## src/rtl/riscv_pkg.sv

```systemverilog
// Shared RISC-V pipeline definitions: load funct3 codes and the write-back stage state encoding.
package riscv_pkg;

  localparam logic [2:0] F3_LB  = 3'b000;
  localparam logic [2:0] F3_LH  = 3'b001;
  localparam logic [2:0] F3_LW  = 3'b010;
  localparam logic [2:0] F3_LBU = 3'b100;
  localparam logic [2:0] F3_LHU = 3'b101;

  typedef enum logic [0:0] {
    WB_IDLE     = 1'b0,
    WB_WAIT_MEM = 1'b1
  } wb_state_e;

endpackage

```

## src/rtl/load_align.sv

```systemverilog
// Selects and extends the addressed byte/halfword lane of an aligned 32-bit memory word.
module load_align
  import riscv_pkg::*;
(
  input  logic [2:0]  funct3,
  input  logic [1:0]  off,
  input  logic [31:0] word,
  output logic [31:0] result
);

  logic [7:0]  byte_v;
  logic [15:0] half_v;

  always_comb begin
    byte_v = word[7:0];
    case (off)
      2'd0:    byte_v = word[7:0];
      2'd1:    byte_v = word[15:8];
      2'd2:    byte_v = word[23:16];
      default: byte_v = word[31:24];
    endcase
    // Halfword lane comes from off[1] only; an odd offset is not trapped.
    half_v = off[1] ? word[31:16] : word[15:0];
  end

  always_comb begin
    result = word;
    case (funct3)
      F3_LB:   result = {{24{byte_v[7]}}, byte_v};
      F3_LBU:  result = {24'd0, byte_v};
      F3_LH:   result = {{16{half_v[15]}}, half_v};
      F3_LHU:  result = {16'd0, half_v};
      default: result = word;
    endcase
  end

endmodule

```

## src/rtl/stage_wb.sv

```systemverilog
// Write-back stage: retires instructions into the register file, waiting for load data when needed.
// Handshake: a transfer happens on a rising edge where in_valid && in_ready; in_ready depends on state only.
module stage_wb
  import riscv_pkg::*;
#(
  parameter int TIMEOUT = 16
) (
  input  logic        clk,
  input  logic        rst,
  input  logic        in_valid,
  output logic        in_ready,
  input  logic [31:0] alu_result,
  input  logic [4:0]  rd,
  input  logic [2:0]  funct3,
  input  logic        RegWrite,
  input  logic        MemtoReg,
  input  logic        mem_rvalid,
  input  logic [31:0] mem_rdata,
  output logic [4:0]  write_reg,
  output logic [31:0] write_data,
  output logic        reg_write,
  output logic [31:0] retired,
  output logic        mem_err
);

  localparam int CW = (TIMEOUT > 0) ? $clog2(TIMEOUT + 1) : 1;

  wb_state_e   state;
  logic [4:0]  rd_q;
  logic        regwrite_q;
  logic [2:0]  funct3_q;
  logic [1:0]  off_q;
  logic [CW-1:0] cnt_q;
  logic [CW-1:0] cnt_nxt;
  logic        timeout_fire;
  logic [31:0] load_data;

  load_align u_load_align (
    .funct3 (funct3_q),
    .off    (off_q),
    .word   (mem_rdata),
    .result (load_data)
  );

  assign in_ready     = (state == WB_IDLE);
  assign cnt_nxt      = cnt_q + CW'(1);
  // Fires in the WAIT_MEM cycle where the counter reaches TIMEOUT; a response in that cycle still wins.
  assign timeout_fire = (TIMEOUT != 0) && (cnt_nxt == CW'(TIMEOUT));

  always_ff @(posedge clk or posedge rst) begin
    if (rst) begin
      state      <= WB_IDLE;
      rd_q       <= 5'd0;
      regwrite_q <= 1'b0;
      funct3_q   <= 3'd0;
      off_q      <= 2'd0;
      cnt_q      <= '0;
      write_reg  <= 5'd0;
      write_data <= 32'd0;
      reg_write  <= 1'b0;
      retired    <= 32'd0;
      mem_err    <= 1'b0;
    end else begin
      reg_write <= 1'b0;
      case (state)
        WB_IDLE: begin
          if (mem_rvalid) mem_err <= 1'b1;
          if (in_valid) begin
            if (MemtoReg) begin
              rd_q       <= rd;
              regwrite_q <= RegWrite;
              funct3_q   <= funct3;
              off_q      <= alu_result[1:0];
              cnt_q      <= '0;
              state      <= WB_WAIT_MEM;
            end else begin
              if (RegWrite && (rd != 5'd0)) begin
                reg_write  <= 1'b1;
                write_reg  <= rd;
                write_data <= alu_result;
              end
              retired <= retired + 32'd1;
            end
          end
        end
        WB_WAIT_MEM: begin
          if (mem_rvalid) begin
            if (regwrite_q && (rd_q != 5'd0)) begin
              reg_write  <= 1'b1;
              write_reg  <= rd_q;
              write_data <= load_data;
            end
            retired <= retired + 32'd1;
            state   <= WB_IDLE;
          end else if (timeout_fire) begin
            mem_err <= 1'b1;
            state   <= WB_IDLE;
          end else begin
            cnt_q <= cnt_nxt;
          end
        end
        default: state <= WB_IDLE;
      endcase
    end
  end

endmodule

```

## config.mk

```make
export PLATFORM = asap7
export DESIGN_NAME = stage_wb
export DESIGN_NICKNAME = d
export VERILOG_FILES = /design/src/rtl/riscv_pkg.sv /design/src/rtl/load_align.sv /design/src/rtl/stage_wb.sv
export SDC_FILE = /design/constraint.sdc
export NUM_CORES = 1
export LEC_CHECK = 0
export BUFFER_PORTS_ARGS = -buffer_cell BUFx2_ASAP7_75t_R
export CAP_MARGIN = 20
export CORE_UTILIZATION = 50
export CORNER = TC
export DETAILED_ROUTE_END_ITERATION = 10
export PLACE_DENSITY = 0.81
export SLEW_MARGIN = 20
export SYNTH_ARGS = -nofsm -noshare
export SYNTH_HDL_FRONTEND = slang
export SYNTH_SLANG_ARGS = --single-unit
```

## constraint.sdc

```tcl
# times in ps, capacitances in fF
create_clock -name clk -period 375 [get_ports clk]
set_clock_uncertainty 5 [all_clocks]
set_input_delay 75 -clock clk [delete_from_list [all_inputs] [get_ports clk]]
set_output_delay 75 -clock clk [all_outputs]
set_load 5 [all_outputs]
```

==> results.sh, run 1 <==
export IMPL_pre_cts_ws_ps=50.0
export IMPL_drt_iter0_markers=126
export IMPL_reg2reg_slack_ps=33
export IMPL_coreArea_um2=156
export IMPL_syn_to_final_growth_pct=22.3
export IMPL_slew_violations=0
export IMPL_path_class="reg2reg"
export IMPL_synth_seq_cells=88
export IMPL_maxCapViolCount=0
export IMPL_io_pins=150
export IMPL_stdcell_area_um2=97.1
export IMPL_ant_nets=0
export IMPL_cts_resized=0
export IMPL_cts_max_path_buffers=2
export IMPL_clk_pin_slew_ps=28
export IMPL_rsz0062_at_grt="false"
export IMPL_fin_tns_setup_ps=0
export IMPL_avgSynthCellArea_um2=0.142
export IMPL_hp_class="in2async"
export IMPL_syn_area_um2=79.4
export IMPL_leakagePower_uw=0.0641
export IMPL_die_x_um=14.6
export IMPL_cts_setup_buffers=0
export IMPL_power_frac_clock_pct=16.9
export IMPL_hold_viol_final=0
export IMPL_grt_max_degree=64
export IMPL_cts_max_level=3
export IMPL_period_needed_ps=342
export IMPL_grt_pass1_vias=5899
export IMPL_fmax_ghz=2.92
export IMPL_root_buffer="BUFx4"
export IMPL_netlist_instances=558
export IMPL_grt_pass1_wl_um=2890
export IMPL_num_rows=46
export IMPL_start_util_pct=51.0
export IMPL_routed_via_density=7.20
export IMPL_hpwl_um=1400
export IMPL_reg_top3="retired (32), write_data (32)"
export IMPL_track_usage_pct=10.5
export IMPL_placed_area_um2=95.1
export IMPL_crit_fanout=49
export IMPL_crit_arrival_ps=386
export IMPL_drive_gt1_share_pct=37.4
export IMPL_synth_distinct_cells=34
export IMPL_num_vias=6302
export IMPL_drcViolationCount=0
export IMPL_cts_made_buffers=9
export IMPL_r2r_cells=7
export IMPL_drt_pass1_iter_count=4
export IMPL_clock_latency_ps=67
export IMPL_nets=856
export IMPL_worst_slack_ps=32.7
export IMPL_p_per_area_nw_per_um2=10600
export IMPL_worstPathRequired_ps=419
export IMPL_yosysSeqAreaShare_pct=42.0
export IMPL_intPower_uw=592
export IMPL_p_sw_share_pct=42.5
export IMPL_crit_path_end_kind="flop"
export IMPL_hold_buffers=0
export IMPL_power_switching_uw=438
export IMPL_dieArea_um2=213
export IMPL_diodes=0
export IMPL_status="finished, final reports clean"
export IMPL_wl_per_cell_um=2.10
export IMPL_p_seq_share_pct=37.4
export IMPL_port_buffers=149
export IMPL_worst_pin_slew_ps=139
export IMPL_combPwrFrac_pct=45.7
export IMPL_gp_congestion=0.609
export IMPL_die_h_um=14.6
export IMPL_hold_ws_ps=14.8
export IMPL_period_share_pct=91.3
export IMPL_grt_overflow_total=0
export IMPL_rr_startpoint="state"
export IMPL_slew_headroom_pct=56.5
export IMPL_yosysWarnings=1
export IMPL_setup_viol=0
export IMPL_ir_worst_vdd_uv=2870
export IMPL_clock_sinks=88
export IMPL_wl_um=1830
export IMPL_start_kind="flop"
export IMPL_cts_tree="done"
export IMPL_r2r_end="write_data[9]"
==> kinds of logic (layout without fill, tap and decap cells) <==
| logic type | count (synthesis) | in the layout | share of synthesized area (%) |
|---|---|---|---|
| compound gates | 179 | 179 | 27.6 |
| simple gates | 133 | 133 | 15.7 |
| buf+inv | 129 | 267 | 8.80 |
| flops | 88 | 88 | 42.0 |
| xor+xnor | 28 | 28 | 5.80 |
| other cells | 1 | 88 | 0.0551 |
==> cell type report <==
type / count / area, µm²
multi-input cells: 340 / 39.0
inverters: 88 / 3.91
flip-flops and latches: 88 / 33.4
fillers: 843 / 58.5
repair buffers: 163 / 12.3
well taps: 92 / 2.68
clock inverters: 4 / 0.627
tie cells: 88 / 3.85
clock buffers: 12 / 1.37
==> worst max path at each step <==
stage                          endpoint  slack, ps  depth (start not counted)      from
after global routing      write_data[9]         30                          7     state
after floorplan             retired[14]         43                          7     state
after detailed placement    retired[11]         50                          6  in_valid
after CTS                   retired[11]         45                          5     state
after global placement      retired[25]         53                          6  in_valid
final                     write_data[9]         33                          7     state
==> worst max-delay path, cell delays in order, from the launching register on <==
cell and delay [ps]:
DFFASRHQNx1 70, BUFx6f 40, AND4x1 41, AOI22x1 18, INVx2 18, BUFx10 36, OA21x2 38, AO22x1 23
==> cell usage after synthesis <==
library cell  number  area, µm²
OR4x1             26       2.65
AO211x2            1      0.233
AOI22x1            3      0.437
OA211x2            6      0.700
OA22x2             9       1.31
AO21x1            50       4.37
AOI211x1          16       2.80
DFFASRHQNx1       88       33.4
XNOR2x2           20       3.21
AO22x1             8       1.05
INVx1             86       3.76
XNOR2x1            8       1.40
BUFx2             33       2.41
OR3x1             17       1.49
NOR3x1             2      0.321
TIEHIx1            1     0.0437
AO32x1             2      0.233
NOR2x1             3      0.262
OR5x1              6      0.700
AND4x1             2      0.204
OA21x2            29       2.96
OA221x2            5       1.17
AND2x2            25       2.19
NAND3x1            1      0.160
AOI21x1            1      0.117
OAI22x1           16       2.33
BUFx3              8      0.700
OR2x2             16       1.40
INVx2              2      0.117
AO221x1           12       1.75
NAND2x1           19       1.66
AND3x1            15       1.31
AND5x1             1      0.117
OAI21x1           21       2.45
==> layout by cell type (no fill, tap or decap), types with 3 or more instances in the layout <==
cell	Yosys	final
BUFx2	33	150
DFFASRHQNx1	88	88
TIEHIx1	1	88
INVx1	86	85
AO21x1	50	50
OA21x2	29	29
OR4x1	26	26
AND2x2	25	25
OAI21x1	21	21
XNOR2x2	20	20
NAND2x1	19	19
OR3x1	17	17
AOI211x1	16	16
OAI22x1	16	16
OR2x2	16	16
AND3x1	15	15
AO221x1	12	12
BUFx3	8	11
OA22x2	9	9
BUFx4	0	9
XNOR2x1	8	8
AO22x1	8	8
OR5x1	6	6
OA211x2	6	6
OA221x2	5	5
AOI22x1	3	3
NOR2x1	3	3
==> power groups by stage <==
stage	combinational [µW]	sequential (µW)	clock (µW)
6_report	471	385	174
5_1_grt	491	390	184
4_1_cts	472	385	175
3_5_place_dp	471	393	0
3_3_place_gp	466	391	0
2_1_floorplan	368	382	0
==> per-layer routing <==
metal  track usage, %  wire length (µm)
M7                  0                 0
M4               2.67               213
M6                  0                 0
M2               24.5               638
M3               20.2               875
M5               4.33               107
==> stage by stage <==
| stage | power (µW) | utilization (%) | cells |
|---|---|---|---|
| finish | 1030 | 62.4 | 875 |
| global route | 1060 | 62.4 | 875 |
| CTS | 1030 | 62.4 | 875 |
| detailed placement | 863 | 61.1 | 859 |
| global placement | 856 | 61.1 | 859 |
| floorplan | 750 | - | 645 |
(Power assumes the default switching activity.)
==> run 2: changes to the inputs <==
BUFFER_PORTS_ARGS = -buffer_cell BUFx3_ASAP7_75t_R   (was -buffer_cell BUFx2_ASAP7_75t_R)
==> results.sh, run 2 (synthesis results as in run 1) <==
export IMPL_reg2reg_slack_ps=30
export IMPL_nets=856
export IMPL_clk_pin_slew_ps=27
export IMPL_multiInputGateArea_um2=39.0
export IMPL_hold_ws_ps=22.2
export IMPL_cts_made_buffers=9
export IMPL_routed_via_density=7.16
export IMPL_period_needed_ps=345
export IMPL_crit_arrival_ps=384
export IMPL_die_h_um=14.6
export IMPL_seq_area_um2=33.4
export IMPL_post_route_util_pct=63.5
export IMPL_ir_worst_vdd_uv=2640
export IMPL_placed_cells=859
export IMPL_worst_pin_slew_ps=167
export IMPL_cts_tree="done"
export IMPL_root_buffer="BUFx4"
export IMPL_crit_path_end_kind="flop"
export IMPL_final_cell_mix="159 x BUFx3, 88 x DFFASRHQNx1, 88 x TIEHIx1"
export IMPL_gp_congestion=0.611
export IMPL_hpwl_um=1420
export IMPL_r2r_cells=6
export IMPL_slew_headroom_pct=47.7
export IMPL_drt_iter0_markers=184
export IMPL_cp_num_cells=6
export IMPL_period_share_pct=91.9
export IMPL_start_util_pct=51.0
export IMPL_setup_viol=0
export IMPL_drt_pass1_iter_count=5
export IMPL_grt_max_degree=50
export IMPL_r2r_end="write_data[29]"
export IMPL_p_per_area_nw_per_um2=10500
export IMPL_grt_overflow_total=0
export IMPL_dieArea_um2=213
export IMPL_nFillCells=797
export IMPL_fin_tns_setup_ps=0
export IMPL_wl_m4_um=204
export IMPL_slowest_delay_ps=93
export IMPL_drive_gt1_share_pct=37.3
export IMPL_port_buffers=149
export IMPL_worstSetupStartpoint="off_q[1]"
export IMPL_worstPathRequired_ps=414
export IMPL_drt_m2_wl_um=623
export IMPL_wl_um=1820
export IMPL_fmax_ghz=2.90
export IMPL_io_pins=150
export IMPL_rsz0062_at_grt="false"
export IMPL_leakagePower_uw=0.0691
export IMPL_path_class="reg2reg"
export IMPL_crit_end="write_data[29]"
export IMPL_die_x_um=14.6
export IMPL_hp_class="in2reg"
export IMPL_stdcell_count=874
export IMPL_status="finished, final reports clean"
export IMPL_drcViolationCount=0
export IMPL_rr_startpoint="off_q[1]"
export IMPL_grt_pass1_wl_um=2880
export IMPL_cts_max_path_buffers=2
export IMPL_crit_family="simple AND/OR/NAND/NOR gates"
export IMPL_syn_to_final_growth_pct=24.6
export IMPL_clock_sinks=88
export IMPL_crit_chain="BUFx6f > AND2x2 > AO21x1 > AND3x1 > AOI211x1 > OAI22x1"
export IMPL_num_rows=46
export IMPL_hold_buffers=0
export IMPL_grt_pass1_vias=5820
export IMPL_start_kind="flop"
export IMPL_final_common_cell="BUFx3"
export IMPL_crit_buf_inv=1
export IMPL_cts_setup_buffers=0
export IMPL_num_vias=6258
export IMPL_track_usage_pct=10.5
export IMPL_wl_m3_um=880
export IMPL_crit_slowest_cell="AND3x1"
export IMPL_crit_fanout=16
export IMPL_slew_violations=0
export IMPL_diodes=0
export IMPL_hold_viol_final=0
export IMPL_coreArea_um2=156
export IMPL_wl_per_cell_um=2.08
export IMPL_maxCapViolCount=0
export IMPL_ant_nets=0
export IMPL_cts_resized=0
export IMPL_cts_max_level=3
export IMPL_clock_latency_ps=65
export IMPL_reg_top3="retired (32), write_data (32)"
run 2: changes by cell type in the layout (fill, tap and decap cells not counted), sizes merged:
cell / previous run / this run
INV: 91 / 92
CKINVDC: 1 / 0
BUF: 175 / 174
run 2: cell type report:
class / count / share of cell area (%)
Tie cell: 88 / 3.89
Timing Repair Buffer: 163 / 14.7
Clock inverter: 4 / 0.369
Sequential cell: 88 / 33.7
Inverter: 88 / 3.95
Clock buffer: 11 / 1.18
Multi-Input combinational cell: 340 / 39.4
Tap cell: 92 / 2.71
run 2: power breakdown:
part / internal [µW] / switching (µW) / total (µW)
Sequential: 330 / 55.2 / 385
Combinational: 218 / 284 / 501
Clock: 60.6 / 95.7 / 156
Total: 608 / 435 / 1040
run 2: how the worst min path moves through the flow:
stage	from	to	cells past startpoint
finish	alu_result[24]	write_data[24]	3
global route	alu_result[24]	write_data[24]	3
CTS	alu_result[25]	write_data[25]	3
detailed placement	write_data[25]	write_data[25]	1
global placement	write_data[21]	write_data[21]	1
floorplan	write_data[16]	write_data[16]	1
run 2: layer usage:
| layer | vias to the layer above | part of all wire, % | track usage, % |
|---|---|---|---|
| M7 | - | 0 | 0 |
| M6 | 0 | 0 | 0 |
| M5 | 0 | 6.0 | 4.31 |
| M4 | 117 | 11 | 3.25 |
| M3 | 463 | 48 | 20.5 |
| M2 | 3405 | 34 | 23.7 |
| M1 | 2273 | - | - |
run 2: tightest hold or removal path: stages:
cell and delay (ps):
BUFx3 14, OAI21x1 12, OAI22x1 9
run 2: metrics by stage:
step | worst slack, ps | instance area (µm²) | power [µW]
after floorplan | 43.4 | 83.2 | 750
after CTS | 36.0 | 98.9 | 1040
final | 30.3 | 98.9 | 1040
after global routing | 20.0 | 98.9 | 1080
after detailed placement | 38.2 | 97.3 | 893
after global placement | 46.8 | 97.3 | 886
==> run 3: changes to the inputs <==
PLACE_DENSITY = 0.84   (was 0.81)
clock period = 275 ps   (was 375 ps; I/O delays follow)
==> results.sh, run 3 (synthesis results as in run 1) <==
export IMPL_port_buffers=149
export IMPL_start_util_pct=51.0
export IMPL_setup_viol=33
export IMPL_cts_max_level=3
export IMPL_p_sw_share_pct=40.8
export IMPL_maxCapViolCount=0
export IMPL_track_usage_pct=11.3
export IMPL_crit_family="simple AND/OR/NAND/NOR gates"
export IMPL_crit_buf_inv=1
export IMPL_p_per_area_nw_per_um2=13900
export IMPL_crit_chain="OR4x1 > OR2x2 > OR5x1 > BUFx3 > NOR3x2 > XNOR2x2"
export IMPL_status="finished with violations"
export IMPL_grt_pass1_vias=6252
export IMPL_final_common_cell="BUFx3"
export IMPL_power_frac_clock_pct=14.6
export IMPL_wl_m4_um=270
export IMPL_cts_tree="done"
export IMPL_hp_class="in2async"
export IMPL_drt_pass1_iter_count=4
export IMPL_root_buffer="BUFx4"
export IMPL_die_x_um=14.6
export IMPL_final_cell_mix="222 x BUFx3, 88 x DFFASRHQNx1, 88 x TIEHIx1"
export IMPL_period_needed_ps=291
export IMPL_syn_to_final_growth_pct=40.2
export IMPL_intPower_uw=919
export IMPL_fmax_ghz=3.44
export IMPL_worst_pin_slew_ps=132
export IMPL_period_share_pct=106
export IMPL_slew_violations=0
export IMPL_path_class="reg2reg"
export IMPL_num_vias=6956
export IMPL_gp_congestion=0.616
export IMPL_worst_slack_ps=-15.5
export IMPL_grt_overflow_total=0
export IMPL_dieArea_um2=213
export IMPL_crit_path_end_kind="flop"
export IMPL_coreArea_um2=156
export IMPL_die_h_um=14.6
export IMPL_placed_cells=912
export IMPL_grt_util_m3_pct=23.6
export IMPL_crit_fanout=7
export IMPL_power_switching_uw=632
export IMPL_fin_tns_setup_ps=-203
export IMPL_violations="setup timing"
export IMPL_drt_m2_wl_um=640
export IMPL_wl_um=2070
export IMPL_crit_arrival_ps=348
export IMPL_num_rows=46
export IMPL_wl_m3_um=1050
export IMPL_leakagePower_uw=0.0890
export IMPL_nets=972
export IMPL_grt_busiest_layer="M2"
export IMPL_drive_gt1_share_pct=46.4
export IMPL_io_pins=150
export IMPL_slew_headroom_pct=58.8
export IMPL_drcViolationCount=0
export IMPL_start_kind="flop"
export IMPL_drt_iter0_markers=175
export IMPL_hpwl_um=1530
export IMPL_reg_top3="retired (32), write_data (32)"
export IMPL_slowest_delay_ps=68
export IMPL_stdcell_count=991
export IMPL_grt_max_degree=34
export IMPL_ir_worst_vdd_uv=3930
export IMPL_clk_pin_slew_ps=29
export IMPL_m4_usage_pct=2.84
export IMPL_rsz0062_at_grt="true"
export IMPL_grtUsagem2_pct=24.7
export IMPL_cts_made_buffers=9
export IMPL_clock_latency_ps=66
export IMPL_routed_via_density=7.02
export IMPL_clock_sinks=88
export IMPL_cts_max_path_buffers=2
export IMPL_ant_nets=0
export IMPL_grt_pass1_wl_um=3070
export IMPL_wl_per_cell_um=2.08
export IMPL_worstPathRequired_ps=332
export IMPL_power_uw=1550
export IMPL_crit_slowest_cell="DFFASRHQNx1"
export IMPL_combPwrFrac_pct=52.6
export IMPL_p_seq_share_pct=32.8
export IMPL_hold_viol_final=0
export IMPL_diodes=0
[run 3: cell count changes in the layout (fill, tap and decap cells not counted), moves of 2 or more]
| cell | before | now |
|---|---|---|
| BUFx3 | 159 | 222 |
| BUFx2 | 1 | 31 |
| BUFx4f | 0 | 2 |
| INVx1 | 85 | 82 |
| BUFx12f | 0 | 6 |
| BUFx6f | 3 | 19 |
| INVx3 | 2 | 4 |
[run 3: worst reg2reg max path: stages, from the launching register on]
cell	delay (ps)
DFFASRHQNx1	68
OR4x1	44
OR2x2	28
OR5x1	59
BUFx3	34
NOR3x2	13
XNOR2x2	36
[run 3: worst paths after layout]
| path | cells after the start | to | slack (ps) | from |
|---|---|---|---|---|
| min in group clk | 3 | mem_err | 16 | mem_rvalid |
| hold reg to reg | 1 | write_data[24] | 51 | write_data[24] |
| max in group asynchronous | 4 | retired[29] | 165 | rst |
| setup reg to reg | 6 | retired[21] | -16 | retired[10] |
| hold / removal | 3 | write_data[10] | 11 | rst |
| setup / recovery | 6 | retired[21] | -16 | retired[10] |
[run 3: layout make-up]
type,count,area (µm²)
Tap cell,92,2.68
Fill cell,654,44.3
Timing Repair Buffer,279,26.2
Inverter,88,3.99
Sequential cell,88,33.4
Clock buffer,11,1.20
Clock inverter,5,0.671
Tie cell,88,3.85
Multi-Input combinational cell,340,39.4
[run 3: stage by stage]
stage,util [%],worst slack (ps),hold WS [ps],area [µm²]
finish,71.5,-15.5,10.8,111
global route,71.5,-20.6,8.41,111
CTS,68.6,-15.2,0.276,107
detailed placement,65.8,-17.7,52.4,102
global placement,65.8,-16.3,51.5,102
floorplan,-,-50.5,50.0,84.0
[run 3: power by group through the flow]
stage	combinational, µW	sequential (µW)	clock, µW
6_report	816	509	226
5_1_grt	845	514	239
4_1_cts	774	508	228
3_5_place_dp	751	519	0
3_3_place_gp	741	516	0
2_1_floorplan	510	520	0
[run 3: metal layers]
layer	vias to the layer above	share of wire, %
M7	-	0
M6	0	0
M5	0	5.3
M4	113	13
M3	660	51
M2	3673	31
M1	2510	-
[run 3: repair_timing]
item	4_1_cts	5_1_grt
endpoints found under the setup margin	38	57
resized for setup	12	34
hold endpoints to repair	18	16
gates cloned	2	5
pin swaps	21	36
hold buffers	12	16
setup buffers	11	17
